==> src/rtl/ec_pkg.sv <==
// Shared definitions for the erasure-code engine scheduler: default sizing
// and the scheduler state type.
package ec_pkg;

  localparam int M_MAX_DEF   = 8;
  localparam int LINES_W_DEF = 16;

  typedef enum logic [2:0] {
    IDLE,
    FETCH,
    WAIT,
    CALC,
    DONE
  } sched_state_e;

endpackage

==> src/rtl/ec_eng_sched_if.sv <==
// FIFO and engine handshake bundle between the scheduler (master) and the
// input buffer, parity engine and output buffer (slave).
interface ec_eng_sched_if import ec_pkg::*; #(
  parameter int M_W = $clog2(M_MAX_DEF + 1)
);

  logic           inbuf_fifo_empty;
  logic           inbuf_rd_data_val;
  logic           outbuf_fifo_full;
  logic           inbuf_fifo_rd_rq;
  logic           eng_calc_en;
  logic [M_W-1:0] eng_row_idx;
  logic           eng_last_row;
  logic           outbuf_fifo_wr_rq;

  modport master (
    input  inbuf_fifo_empty, inbuf_rd_data_val, outbuf_fifo_full,
    output inbuf_fifo_rd_rq, eng_calc_en, eng_row_idx, eng_last_row,
           outbuf_fifo_wr_rq
  );

  modport slave (
    output inbuf_fifo_empty, inbuf_rd_data_val, outbuf_fifo_full,
    input  inbuf_fifo_rd_rq, eng_calc_en, eng_row_idx, eng_last_row,
           outbuf_fifo_wr_rq
  );

endinterface

==> src/rtl/ec_mod_counter.sv <==
// Modulo counter: counts enabled cycles from 0 to modulus-1 and flags the
// enabled cycle on which it wraps back to 0. Clear beats enable.
module ec_mod_counter #(
  parameter int W = 4
) (
  input  logic         clk,
  input  logic         rst,
  input  logic         en,
  input  logic         clr,
  input  logic [W-1:0] modulus,
  output logic [W-1:0] count,
  output logic         wrap
);

  assign wrap = en && (count == modulus - W'(1));

  // Count register: clear first, then wrap to zero on the last value.
  always_ff @(posedge clk or posedge rst) begin
    if (rst)       count <= '0;
    else if (clr)  count <= '0;
    else if (wrap) count <= '0;
    else if (en)   count <= count + W'(1);
  end

endmodule

==> src/rtl/ec_eng_sched.sv <==
// Parity engine scheduler: for each data line of a job it pops the line from
// the input FIFO, waits for the read data, then steps the engine through M
// parity rows, pushing one row per cycle into the output FIFO.
module ec_eng_sched import ec_pkg::*; #(
  parameter int M_MAX   = M_MAX_DEF,
  parameter int M_W     = $clog2(M_MAX + 1),
  parameter int LINES_W = LINES_W_DEF
) (
  input  logic               clk,
  input  logic               rst,
  input  logic               soft_clr,
  input  logic               start,
  input  logic [M_W-1:0]     m_cfg,
  input  logic [LINES_W-1:0] lines_cfg,
  ec_eng_sched_if.master     bus,
  output logic               busy,
  output logic               done,
  output logic               cfg_err
);

  sched_state_e       state, state_nxt;
  logic [M_W-1:0]     m_lat;
  logic [LINES_W-1:0] lines_lat;
  logic [LINES_W-1:0] line_cnt;
  logic [M_W-1:0]     row;
  logic               cfg_ok;
  logic               start_ok;
  logic               start_bad;
  logic               row_en;
  logic               row_clr;
  logic               row_wrap;
  logic               last_line;
  logic               rd_rq;

  assign cfg_ok    = (m_cfg != '0) && (m_cfg <= M_W'(M_MAX)) && (lines_cfg != '0);
  assign start_ok  = (state == IDLE) && start && !soft_clr && cfg_ok;
  assign start_bad = (state == IDLE) && start && !soft_clr && !cfg_ok;
  assign row_en    = (state == CALC) && !bus.outbuf_fifo_full && !soft_clr;
  assign row_clr   = soft_clr || (state == IDLE);
  assign last_line = (line_cnt == lines_lat - LINES_W'(1));

  ec_mod_counter #(.W(M_W)) u_row_cnt (
    .clk     (clk),
    .rst     (rst),
    .en      (row_en),
    .clr     (row_clr),
    .modulus (m_lat),
    .count   (row),
    .wrap    (row_wrap)
  );

  // State register.
  always_ff @(posedge clk or posedge rst) begin
    if (rst) state <= IDLE;
    else     state <= state_nxt;
  end

  // Next state and FIFO read request; soft_clr overrides everything.
  always_comb begin
    state_nxt = state;
    rd_rq     = 1'b0;
    case (state)
      IDLE:  if (start_ok) state_nxt = FETCH;
      FETCH: begin
        rd_rq = !bus.inbuf_fifo_empty;
        if (rd_rq) state_nxt = WAIT;
      end
      WAIT:  if (bus.inbuf_rd_data_val) state_nxt = CALC;
      CALC:  if (row_wrap) state_nxt = last_line ? DONE : FETCH;
      DONE:  state_nxt = IDLE;
      default: state_nxt = IDLE;
    endcase
    if (soft_clr) begin
      state_nxt = IDLE;
      rd_rq     = 1'b0;
    end
  end

  // Job configuration is captured only on an accepted start so later input
  // changes cannot disturb a running job.
  always_ff @(posedge clk or posedge rst) begin
    if (rst) begin
      m_lat     <= '0;
      lines_lat <= '0;
    end else if (start_ok) begin
      m_lat     <= m_cfg;
      lines_lat <= lines_cfg;
    end
  end

  // Line counter advances each time the last parity row of a line is issued.
  always_ff @(posedge clk or posedge rst) begin
    if (rst)                       line_cnt <= '0;
    else if (soft_clr || start_ok) line_cnt <= '0;
    else if (row_wrap)             line_cnt <= line_cnt + LINES_W'(1);
  end

  // Illegal start is reported as a single-cycle pulse one cycle later.
  always_ff @(posedge clk or posedge rst) begin
    if (rst) cfg_err <= 1'b0;
    else     cfg_err <= start_bad;
  end

  assign bus.inbuf_fifo_rd_rq  = rd_rq;
  assign bus.eng_calc_en       = row_en;
  assign bus.outbuf_fifo_wr_rq = row_en;
  assign bus.eng_row_idx       = row;
  assign bus.eng_last_row      = (state == CALC) && (row == m_lat - M_W'(1));
  assign busy                  = (state != IDLE);
  assign done                  = (state == DONE);

endmodule

==> src/flat_wrapper.sv <==
// flat-port wrapper written by rule: the top's interface ports become plain ports
module ec_eng_sched_flat import ec_pkg::*;
#(
  parameter int M_MAX   = M_MAX_DEF,
  parameter int M_W     = $clog2(M_MAX + 1),
  parameter int LINES_W = LINES_W_DEF
)
  (clk, rst, soft_clr, start, m_cfg, lines_cfg, busy, done, cfg_err, bus_inbuf_fifo_empty, bus_inbuf_rd_data_val, bus_outbuf_fifo_full, bus_inbuf_fifo_rd_rq, bus_eng_calc_en, bus_eng_row_idx, bus_eng_last_row, bus_outbuf_fifo_wr_rq);
  ec_eng_sched_if #(.M_W(M_W)) bus_i ();
  input  logic clk;
  input  logic rst;
  input  logic soft_clr;
  input  logic start;
  input  logic [M_W-1:0] m_cfg;
  input  logic [LINES_W-1:0] lines_cfg;
  output logic busy;
  output logic done;
  output logic cfg_err;
  input wire logic [$bits(bus_i.inbuf_fifo_empty)-1:0] bus_inbuf_fifo_empty;
  input wire logic [$bits(bus_i.inbuf_rd_data_val)-1:0] bus_inbuf_rd_data_val;
  input wire logic [$bits(bus_i.outbuf_fifo_full)-1:0] bus_outbuf_fifo_full;
  output wire logic [$bits(bus_i.inbuf_fifo_rd_rq)-1:0] bus_inbuf_fifo_rd_rq;
  output wire logic [$bits(bus_i.eng_calc_en)-1:0] bus_eng_calc_en;
  output wire logic [$bits(bus_i.eng_row_idx)-1:0] bus_eng_row_idx;
  output wire logic [$bits(bus_i.eng_last_row)-1:0] bus_eng_last_row;
  output wire logic [$bits(bus_i.outbuf_fifo_wr_rq)-1:0] bus_outbuf_fifo_wr_rq;
  assign bus_i.inbuf_fifo_empty = bus_inbuf_fifo_empty;
  assign bus_i.inbuf_rd_data_val = bus_inbuf_rd_data_val;
  assign bus_i.outbuf_fifo_full = bus_outbuf_fifo_full;
  assign bus_inbuf_fifo_rd_rq = bus_i.inbuf_fifo_rd_rq;
  assign bus_eng_calc_en = bus_i.eng_calc_en;
  assign bus_eng_row_idx = bus_i.eng_row_idx;
  assign bus_eng_last_row = bus_i.eng_last_row;
  assign bus_outbuf_fifo_wr_rq = bus_i.outbuf_fifo_wr_rq;
  ec_eng_sched #(.M_MAX(M_MAX), .M_W(M_W), .LINES_W(LINES_W)) u_core (.clk(clk), .rst(rst), .soft_clr(soft_clr), .start(start), .m_cfg(m_cfg), .lines_cfg(lines_cfg), .bus(bus_i), .busy(busy), .done(done), .cfg_err(cfg_err));
endmodule
==> config.mk <==
export PLATFORM = ihp-sg13g2
export DESIGN_NAME = ec_eng_sched_flat
export DESIGN_NICKNAME = d
export VERILOG_FILES = /design/src/rtl/ec_pkg.sv /design/src/rtl/ec_eng_sched_if.sv /design/src/rtl/ec_mod_counter.sv /design/src/rtl/ec_eng_sched.sv /design/src/flat_wrapper.sv
export SDC_FILE = /design/constraint.sdc
export NUM_CORES = 1
export LEC_CHECK = 0
export BUFFER_PORTS_ARGS = -buffer_cell sg13g2_buf_2
export CAP_MARGIN = 20
export CORE_MARGIN = 18
export CORE_UTILIZATION = 60
export CTS_BUF_LIST = sg13g2_buf_8
export DETAILED_ROUTE_END_ITERATION = 7
export PLACE_DENSITY = 0.84
export SLEW_MARGIN = 40
export SYNTH_ARGS = -nofsm -noshare
export SYNTH_HDL_FRONTEND = slang
export SYNTH_HIERARCHICAL = 1
export SYNTH_SLANG_ARGS = --single-unit
==> constraint.sdc <==
create_clock -name clk -period 3.9 [get_ports clk]
set_input_delay 0.39 -clock clk [delete_from_list [all_inputs] [get_ports clk]]
set_output_delay 0.39 -clock clk [all_outputs]
set_load 0.01 [all_outputs]
==> out/summary.json, run 1 <==
{
  "synthesis": {
    "compound_gate_fraction_of_synth_area_pct": 7.35,
    "synthDominantCellAreaShare_pct": 44.1,
    "dominantRegCellSynth": "sg13g2_dfrbpq_1",
    "ys_seq_elements": 44,
    "yosysWarnings": 5,
    "synth_nets": 321,
    "dominant_combinational_cell_family_by_area_after_synthesis": "simple AND/OR/NAND/NOR gates",
    "yosys.area_share.simple_pct": 26.8,
    "netlist_instances": 294,
    "yosysTopAreaCell": "sg13g2_dfrbpq_1",
    "syn-mean-instance-area_um2": 16.6,
    "ys_top_cells_by_area": "sg13g2_dfrbpq_1 (44%), sg13g2_mux2_1 (8.9%), sg13g2_xnor2_1 (6.5%)",
    "post_synth_mux_area_share_pct": 9.73,
    "yosys.area_share.xor_xnor_pct": 9.51,
    "synth.cell_area_um2": 4890,
    "netlist-cell-type-count": 34,
    "yosysSeqAreaShare_pct": 44.1
  },
  "detailed_routing": {
    "wl_metal2_um": 4910,
    "wire_length_on_metal3_um": 3750,
    "drt-total-wl_um": 8760,
    "route.vias.total": 2235,
    "drt-pass1-iter-count": 4,
    "post-route-drc-count": 0,
    "detail_route.vias_per_cell": 6.35,
    "detail_route.iter0.violations": 128,
    "routed_wire_length_per_instance_um": 24.9,
    "postRouteAntennaNets": 0,
    "detailroute.wirelength.metal4_um": 94
  },
  "setup_path": {
    "critPathLaunch": "soft_clr",
    "startpoint_type": "primary input",
    "crit_path_end_kind": "flop",
    "startpoint_of_the_most_critical_register_to_register_path": "u_core/u_row_cnt/count[2]",
    "crit_type": "in -> reg",
    "cp.required_ns": 3.96,
    "worst-endpoint-arrival_ns": 2.35,
    "worstPathMaxFanout": 6
  },
  "timing": {
    "relSlewSlack_pct": 88.7,
    "fanout_violations": 0,
    "fin_setup_tns_ns": 0,
    "clock_skew_ns": 0.00273,
    "rsz_0062_raised_after_global_routing": "no",
    "tightest_pin_transition_ns": 0.282,
    "min_period_over_period_pct": 58.8,
    "hold_viol_final": 0,
    "setup-violations-final": 0,
    "fin_crit_ns": 2.29,
    "max_freq_mhz": 436,
    "report.final.slew_viol_count": 0
  },
  "cts": {
    "numCtsBuffers": 9,
    "cts_root_buf": "sg13g2_buf_8",
    "maximum_clock_path_buffer_count": 2,
    "ctsHoldBuffers": 0,
    "cts_repair_resize_count": 0,
    "cts_tree": "done",
    "clkSlewWorstSetupHoldPaths_ns": 0.03,
    "clock_network_latency_to_the_later_pin_of_the_worst_skew_pair_ns": 0.17,
    "clock-sinks": 44,
    "cts_max_level": 3,
    "post-cts-setup-buffers": 0
  },
  "die": {
    "top_level_ports": 38,
    "core_um2": 7800,
    "chipHeight_um": 126,
    "core_rows": 23,
    "n_tap_cell": 0,
    "die_area_um2": 15900,
    "die_x_um": 126,
    "start_util_pct": 62.6
  },
  "cells_and_area": {
    "antenna_cells_inserted": 0,
    "post_route_cells_drive_above_1_share_pct": 15.6,
    "area_growth_syn_to_layout_pct": 12.6,
    "final_nets": 377,
    "mostFrequentLayoutCell": "sg13g2_dfrbpq_1",
    "fin_area_um2": 5500,
    "most_frequent_cells_in_the_layout": "sg13g2_dfrbpq_1 (44), sg13g2_buf_2 (37), sg13g2_nor2_1 (33), sg13g2_mux2_1 (24), sg13g2_xnor2_1 (22)",
    "fillerInstances": 363
  },
  "global_route": {
    "grt_max_degree": 9,
    "first_global_vias": 2261,
    "grt-ovfl-total": 0,
    "grt.total_usage_pct": 8.04,
    "grt_antenna_before_repair": 0,
    "wire_length_of_the_first_global_routing_pass_um": 14200
  },
  "run_status": {
    "run_status": "finished, final reports clean"
  },
  "place": {
    "gp_congestion": 0.495,
    "hpwlAfterDp_um": 6920,
    "port_buffer_count": 37,
    "post_dp_cell_area_um2": 5270
  },
  "run": {
    "maxCapViolCount": 0
  },
  "pwr": {
    "power.density_nw_per_um2": 228,
    "report.power.total_w": 0.00125,
    "power.leakage_nw": 174,
    "peakVddDrop_v": 0.00172
  },
  "hold_path": {
    "worst_hold_path_type": "reg -> reg",
    "worstHoldStart": "u_core/lines_lat[14]"
  }
}
-- Yosys cell counts (all sizes together) (10+ instances only) --
| library cell | n |
|---|---|
| xnor2 | 22 |
| a21oi | 14 |
| mux2 | 26 |
| inv | 12 |
| nand2 | 10 |
| nor3 | 13 |
| nand4 | 11 |
| o21ai | 11 |
| nand3 | 11 |
| nor2 | 33 |
| nor2b | 13 |
| xor2 | 10 |
| dfrbpq | 44 |
| nand2b | 14 |
-- worst paths after layout --
check	end	slack, ns	depth (start not counted)
worst max-delay path	u_core/line_cnt[15]	1.61	11
worst min-delay path	u_core/lines_lat[14]	0.33	1
worst max register to register	u_core/line_cnt[15]	1.66	10
worst min register to register	u_core/lines_lat[14]	0.33	1
max in group asynchronous	u_core/lines_lat[14]	2.56	5
min in group asynchronous	u_core/u_row_cnt/count[2]	0.51	2
-- report_power, final --
part / total, W / switching [W] / internal (W)
Clock: 0.000294 / 0.000121 / 0.000173
Combinational: 0.000210 / 0.0000932 / 0.000117
Sequential: 0.000750 / 0.0000558 / 0.000695
Total: 0.00125 / 0.000270 / 0.000984
-- sequential cells by signal, indices dropped and copies added (netlist names) --
name                    cells
u_core/u_row_cnt/count      4
u_core/m_lat                4
u_core/cfg_err              1
u_core/line_cnt            16
u_core/lines_lat           16
u_core/state                3
-- per-stage QoR --
step / utilization, % / cells / setup slack (ns) / hold slack, ns
3_5_place_dp: 67.5 / 339 / 1.51 / 0.327
6_report: 70.5 / 352 / 1.61 / 0.330
5_1_grt: 70.5 / 352 / 1.48 / 0.347
3_3_place_gp: 67.5 / 339 / 1.64 / 0.322
2_1_floorplan: - / 294 / 1.58 / 0.307
4_1_cts: 70.5 / 352 / 1.68 / 0.338
-- area by class of cell --
| cell class | instances | area [um2] | area share (%) |
|---|---|---|---|
| multi-input combinational | 232 | 2610 | 47.4 |
| inverter | 12 | 65.3 | 1.19 |
| clock inverter | 4 | 21.8 | 0.396 |
| timing repair buffer | 51 | 437 | 7.95 |
| sequential | 44 | 2160 | 39.2 |
| clock buffer | 9 | 212 | 3.86 |
-- cells by family (layout without fill, tap and decap cells) --
group / after synthesis / after routing
buffers and inverters: 18 / 76
XOR/XNOR: 32 / 32
multiplexers: 26 / 26
AO/OA/AOI/OAI: 35 / 35
AND/OR/NAND/NOR: 139 / 139
flip-flops: 44 / 44
-- metal layers --
layer | track usage, % | vias up | share of wire (%)
Metal1 | - | 1187 | -
Metal2 | 21.3 | 1019 | 56
Metal3 | 12.0 | 29 | 43
Metal4 | 0 | 0 | 1.1
Metal5 | 0 | - | 0
-- worst max-delay path: stages --
cell,delay [ns]
sg13g2_buf_2,0.07
sg13g2_or2_1,0.16
sg13g2_nor3_1,0.23
sg13g2_nor2b_1,0.24
sg13g2_and2_1,0.20
sg13g2_and3_1,0.22
sg13g2_and4_1,0.24
sg13g2_nand4_1,0.22
sg13g2_nor3_1,0.20
sg13g2_xnor2_1,0.13
sg13g2_nor2_1,0.05
Power figures use the tool's default switching activity.
==> run 2, diff against run 1 <==
CORE_UTILIZATION = 54   (was 60)
PLACE_DENSITY = 0.8   (was 0.84)
clock period = 2.1 ns   (was 3.9 ns; I/O delays follow)
==> run 2 against run 1 <==
  * Sequential cell count unchanged
  * Total power is 85% higher
  * First-iteration DRC count up 35%
  * Setup slack worse by 1.4 ns
  * Critical endpoint is now u_core/line_cnt[9]
  * Final area is 1.0% higher
  * Utilization is 5.7 points lower
  * Largest power group unchanged
  * Via count increased by 4.1%
  * Routed wire length rose by 2.9%
  * Critical path depth is the same
  * Critical path type is now reg -> reg
  * Combinational power grew 89%
  * Count of clock-buffer cells in the layout stayed put
==> out/summary.json, run 2 (synthesized netlist as in run 1, its figures left out) <==
{
  "run_status": {
    "run_status": "finished, final reports clean"
  },
  "die": {
    "start_util": {"value": 57.0, "unit": "%", "change": "-5.7 points"},
    "chipHeight": {"value": 131, "unit": "um", "change": "+3.9%"},
    "die_area": {"value": 17200, "unit": "um2", "change": "+7.9%"},
    "die_x": {"value": 131, "unit": "um", "change": "+3.9%"},
    "core_rows": {"value": 24, "change": "+4.3%"},
    "core": {"value": 8580, "unit": "um2", "change": "+9.9%"},
    "top_level_ports": {"value": 38, "change": "unchanged"},
    "n_tap_cell": {"value": 0, "change": "unchanged"}
  },
  "hold_path": {
    "worst_hold_path_type": "in -> reg"
  },
  "setup_path": {
    "crit_chain": "xnor2_1 -> mux2_1 -> o21ai_1 -> and2_1 -> and3_1 -> buf_1 -> and2_1 -> and2_1 -> nand4_1 -> xor2_1 -> nor2_1",
    "worst-endpoint-arrival": {"value": 1.96, "unit": "ns", "change": "-0.39 ns"},
    "crit_path_frequent_cell": "sg13g2_and2_1",
    "crit_path_end_kind": "flop",
    "critPathSlowestCell": "sg13g2_dfrbpq_1",
    "startpoint_type": "flop",
    "worstPathMaxFanout": {"value": 8, "change": "+2"},
    "worst_path_largest_cell_delay": {"value": 0.27, "unit": "ns", "change": "+0.03 ns"},
    "crit_type": "reg -> reg",
    "cp.required": {"value": 2.15, "unit": "ns", "change": "-1.81 ns"}
  },
  "detailed_routing": {
    "routed_wire_length_per_instance": {"value": 25.2, "unit": "um", "change": "+1.2%"},
    "post-route-drc-count": {"value": 0, "change": "unchanged"},
    "postRouteAntennaNets": {"value": 0, "change": "unchanged"},
    "detail_route.iter0.violations": {"value": 173, "change": "+35%"},
    "route.vias.total": {"value": 2326, "change": "+4.1%"},
    "drt-pass1-iter-count": {"value": 4, "change": "unchanged"},
    "detail_route.vias_per_cell": {"value": 6.50, "change": "+2.3%"},
    "drt-total-wl": {"value": 9010, "unit": "um", "change": "+2.9%"}
  },
  "pwr": {
    "power.density": {"value": 418, "unit": "nW/um2", "change": "+83%"},
    "peakVddDrop": {"value": 0.00262, "unit": "V", "change": "+52%"},
    "power.leakage": {"value": 221, "unit": "nW", "change": "+27%"}
  },
  "timing": {
    "tightest_pin_transition": {"value": 0.288, "unit": "ns", "change": "+0.00553 ns"},
    "rsz_0062_raised_after_global_routing": "no",
    "max_freq_mhz": 523,
    "hold_viol_final": {"value": 0, "change": "unchanged"},
    "setup-violations-final": {"value": 0, "change": "unchanged"},
    "min_period_over_period_pct": 91.1,
    "relSlewSlack": {"value": 88.5, "unit": "%", "change": "-0.22 points"},
    "fin_crit_ns": 1.91,
    "report.final.slew_viol_count": {"value": 0, "change": "unchanged"},
    "fanout_violations": {"value": 0, "change": "unchanged"},
    "fin_setup_tns": {"value": 0, "unit": "ns", "change": "unchanged"},
    "clock_skew": {"value": 0.00282, "unit": "ns", "change": "+0.0000905 ns"}
  },
  "cts": {
    "ctsHoldBuffers": {"value": 0, "change": "unchanged"},
    "numCtsBuffers": {"value": 9, "change": "unchanged"},
    "clock-sinks": {"value": 44, "change": "unchanged"},
    "cts_tree": "done",
    "clkSlewWorstSetupHoldPaths": {"value": 0.03, "unit": "ns", "change": "about the same"},
    "maximum_clock_path_buffer_count": {"value": 2, "change": "unchanged"},
    "clock_network_latency_to_the_later_pin_of_the_worst_skew_pair": {"value": 0.17, "unit": "ns", "change": "about the same"},
    "cts_root_buf": "sg13g2_buf_8",
    "cts_max_level": {"value": 3, "change": "unchanged"}
  },
  "global_route": {
    "grt_antenna_before_repair": {"value": 0, "change": "unchanged"},
    "grt.total_usage": {"value": 7.60, "unit": "%", "change": "-0.44 points"},
    "grt-ovfl-total": {"value": 0, "change": "unchanged"},
    "first_global_vias": {"value": 2325, "change": "+2.8%"},
    "wire_length_of_the_first_global_routing_pass": {"value": 14800, "unit": "um", "change": "+4.0%"},
    "grt_max_degree": {"value": 9, "change": "unchanged"}
  },
  "cells_and_area": {
    "area_growth_syn_to_layout_pct": 13.8,
    "most_frequent_cells_in_the_layout": "sg13g2_dfrbpq_1 (44), sg13g2_buf_2 (38), sg13g2_nor2_1 (33), sg13g2_mux2_1 (24), sg13g2_xnor2_1 (22)",
    "finalCoreUtilization": {"value": 64.8, "unit": "%", "change": "-5.7 points"},
    "final_nets": {"value": 383, "change": "+1.6%"},
    "fillerInstances": {"value": 425, "change": "+17%"},
    "antenna_cells_inserted": {"value": 0, "change": "unchanged"},
    "mostFrequentLayoutCell": "sg13g2_dfrbpq_1",
    "largest_registers": "u_core/line_cnt (16), u_core/lines_lat (16)",
    "post_route_cells_drive_above_1_share": {"value": 16.2, "unit": "%", "change": "+0.58 points"}
  },
  "place": {
    "port_buffer_count": {"value": 37, "change": "unchanged"},
    "gp_congestion": {"value": 0.487, "change": "-1.6%"},
    "hpwlAfterDp": {"value": 7110, "unit": "um", "change": "+2.8%"}
  },
  "run": {
    "maxCapViolCount": {"value": 0, "change": "unchanged"}
  }
}
run 2: changes by cell type in the layout (fill, tap and decap cells not counted), sizes merged:
cell and delta:
buf +6
run 2: layout make-up:
type / instances / area, um2 / area share, %
flip-flops and latches: 44 / 2160 / 38.8
inverters: 12 / 65.3 / 1.17
clock buffers: 9 / 212 / 3.82
repair buffers: 57 / 483 / 8.68
clock inverters: 4 / 21.8 / 0.392
multi-input cells: 232 / 2620 / 47.2
run 2: critical path: cells and delay by family, from the launching register on:
kind	cells	cell delay, ns
buffers and inverters	1	0.13
AOI/OAI and AO/OA	1	0.11
xor gates and xnor gates	2	0.31
and+or+nand+nor	6	0.78
DFF	1	0.27
muxes	1	0.19
run 2: timing repair:
action / 4_1_cts / 5_1_grt
resized for setup: 0 / 1
endpoints found under the setup margin: 0 / 2
setup buffers: 0 / 2
run 2: worst paths after layout:
check                                          start                   endpoint  slack (ns)  cells after the start
min in group asynchronous                        rst  u_core/u_row_cnt/count[2]        0.33                      2
min reg2reg                     u_core/lines_lat[14]       u_core/lines_lat[14]        0.34                      1
min                                            start             u_core/cfg_err        0.21                      3
max reg2reg                u_core/u_row_cnt/count[2]         u_core/line_cnt[9]        0.19                     11
max in group asynchronous                        rst         u_core/line_cnt[7]        1.25                      4
max                        u_core/u_row_cnt/count[2]         u_core/line_cnt[9]        0.19                     11
run 2: power breakdown:
group / switching (W) / internal, W
clock network: 0.000211 / 0.000320
logic: 0.000178 / 0.000219
registers: 0.000105 / 0.00129
total: 0.000494 / 0.00183
run 2: layer usage:
metal   vias to the layer above  part of all wire [%]  global-route usage, %  wire length [um]
Metal1                     1201                     -                      -                 -
Metal2                     1060                    54                   20.4              4870
Metal3                       65                    43                   11.2              3840
Metal4                        0                   3.3                      0               294
Metal5                        -                     0                      0                 0
run 2: metrics by stage:
step	instances	power (W)	setup WS (ns)	hold slack, ns	instance area [um2]
global placement	343	0.00178	0.167	0.322	5310
CTS	356	0.00234	0.100	0.196	5540
finish	358	0.00232	0.187	0.210	5560
floorplan	294	0.00168	0.154	0.304	4890
global route	358	0.00243	0.00880	0.205	5560
detailed placement	343	0.00180	0.0991	0.328	5310
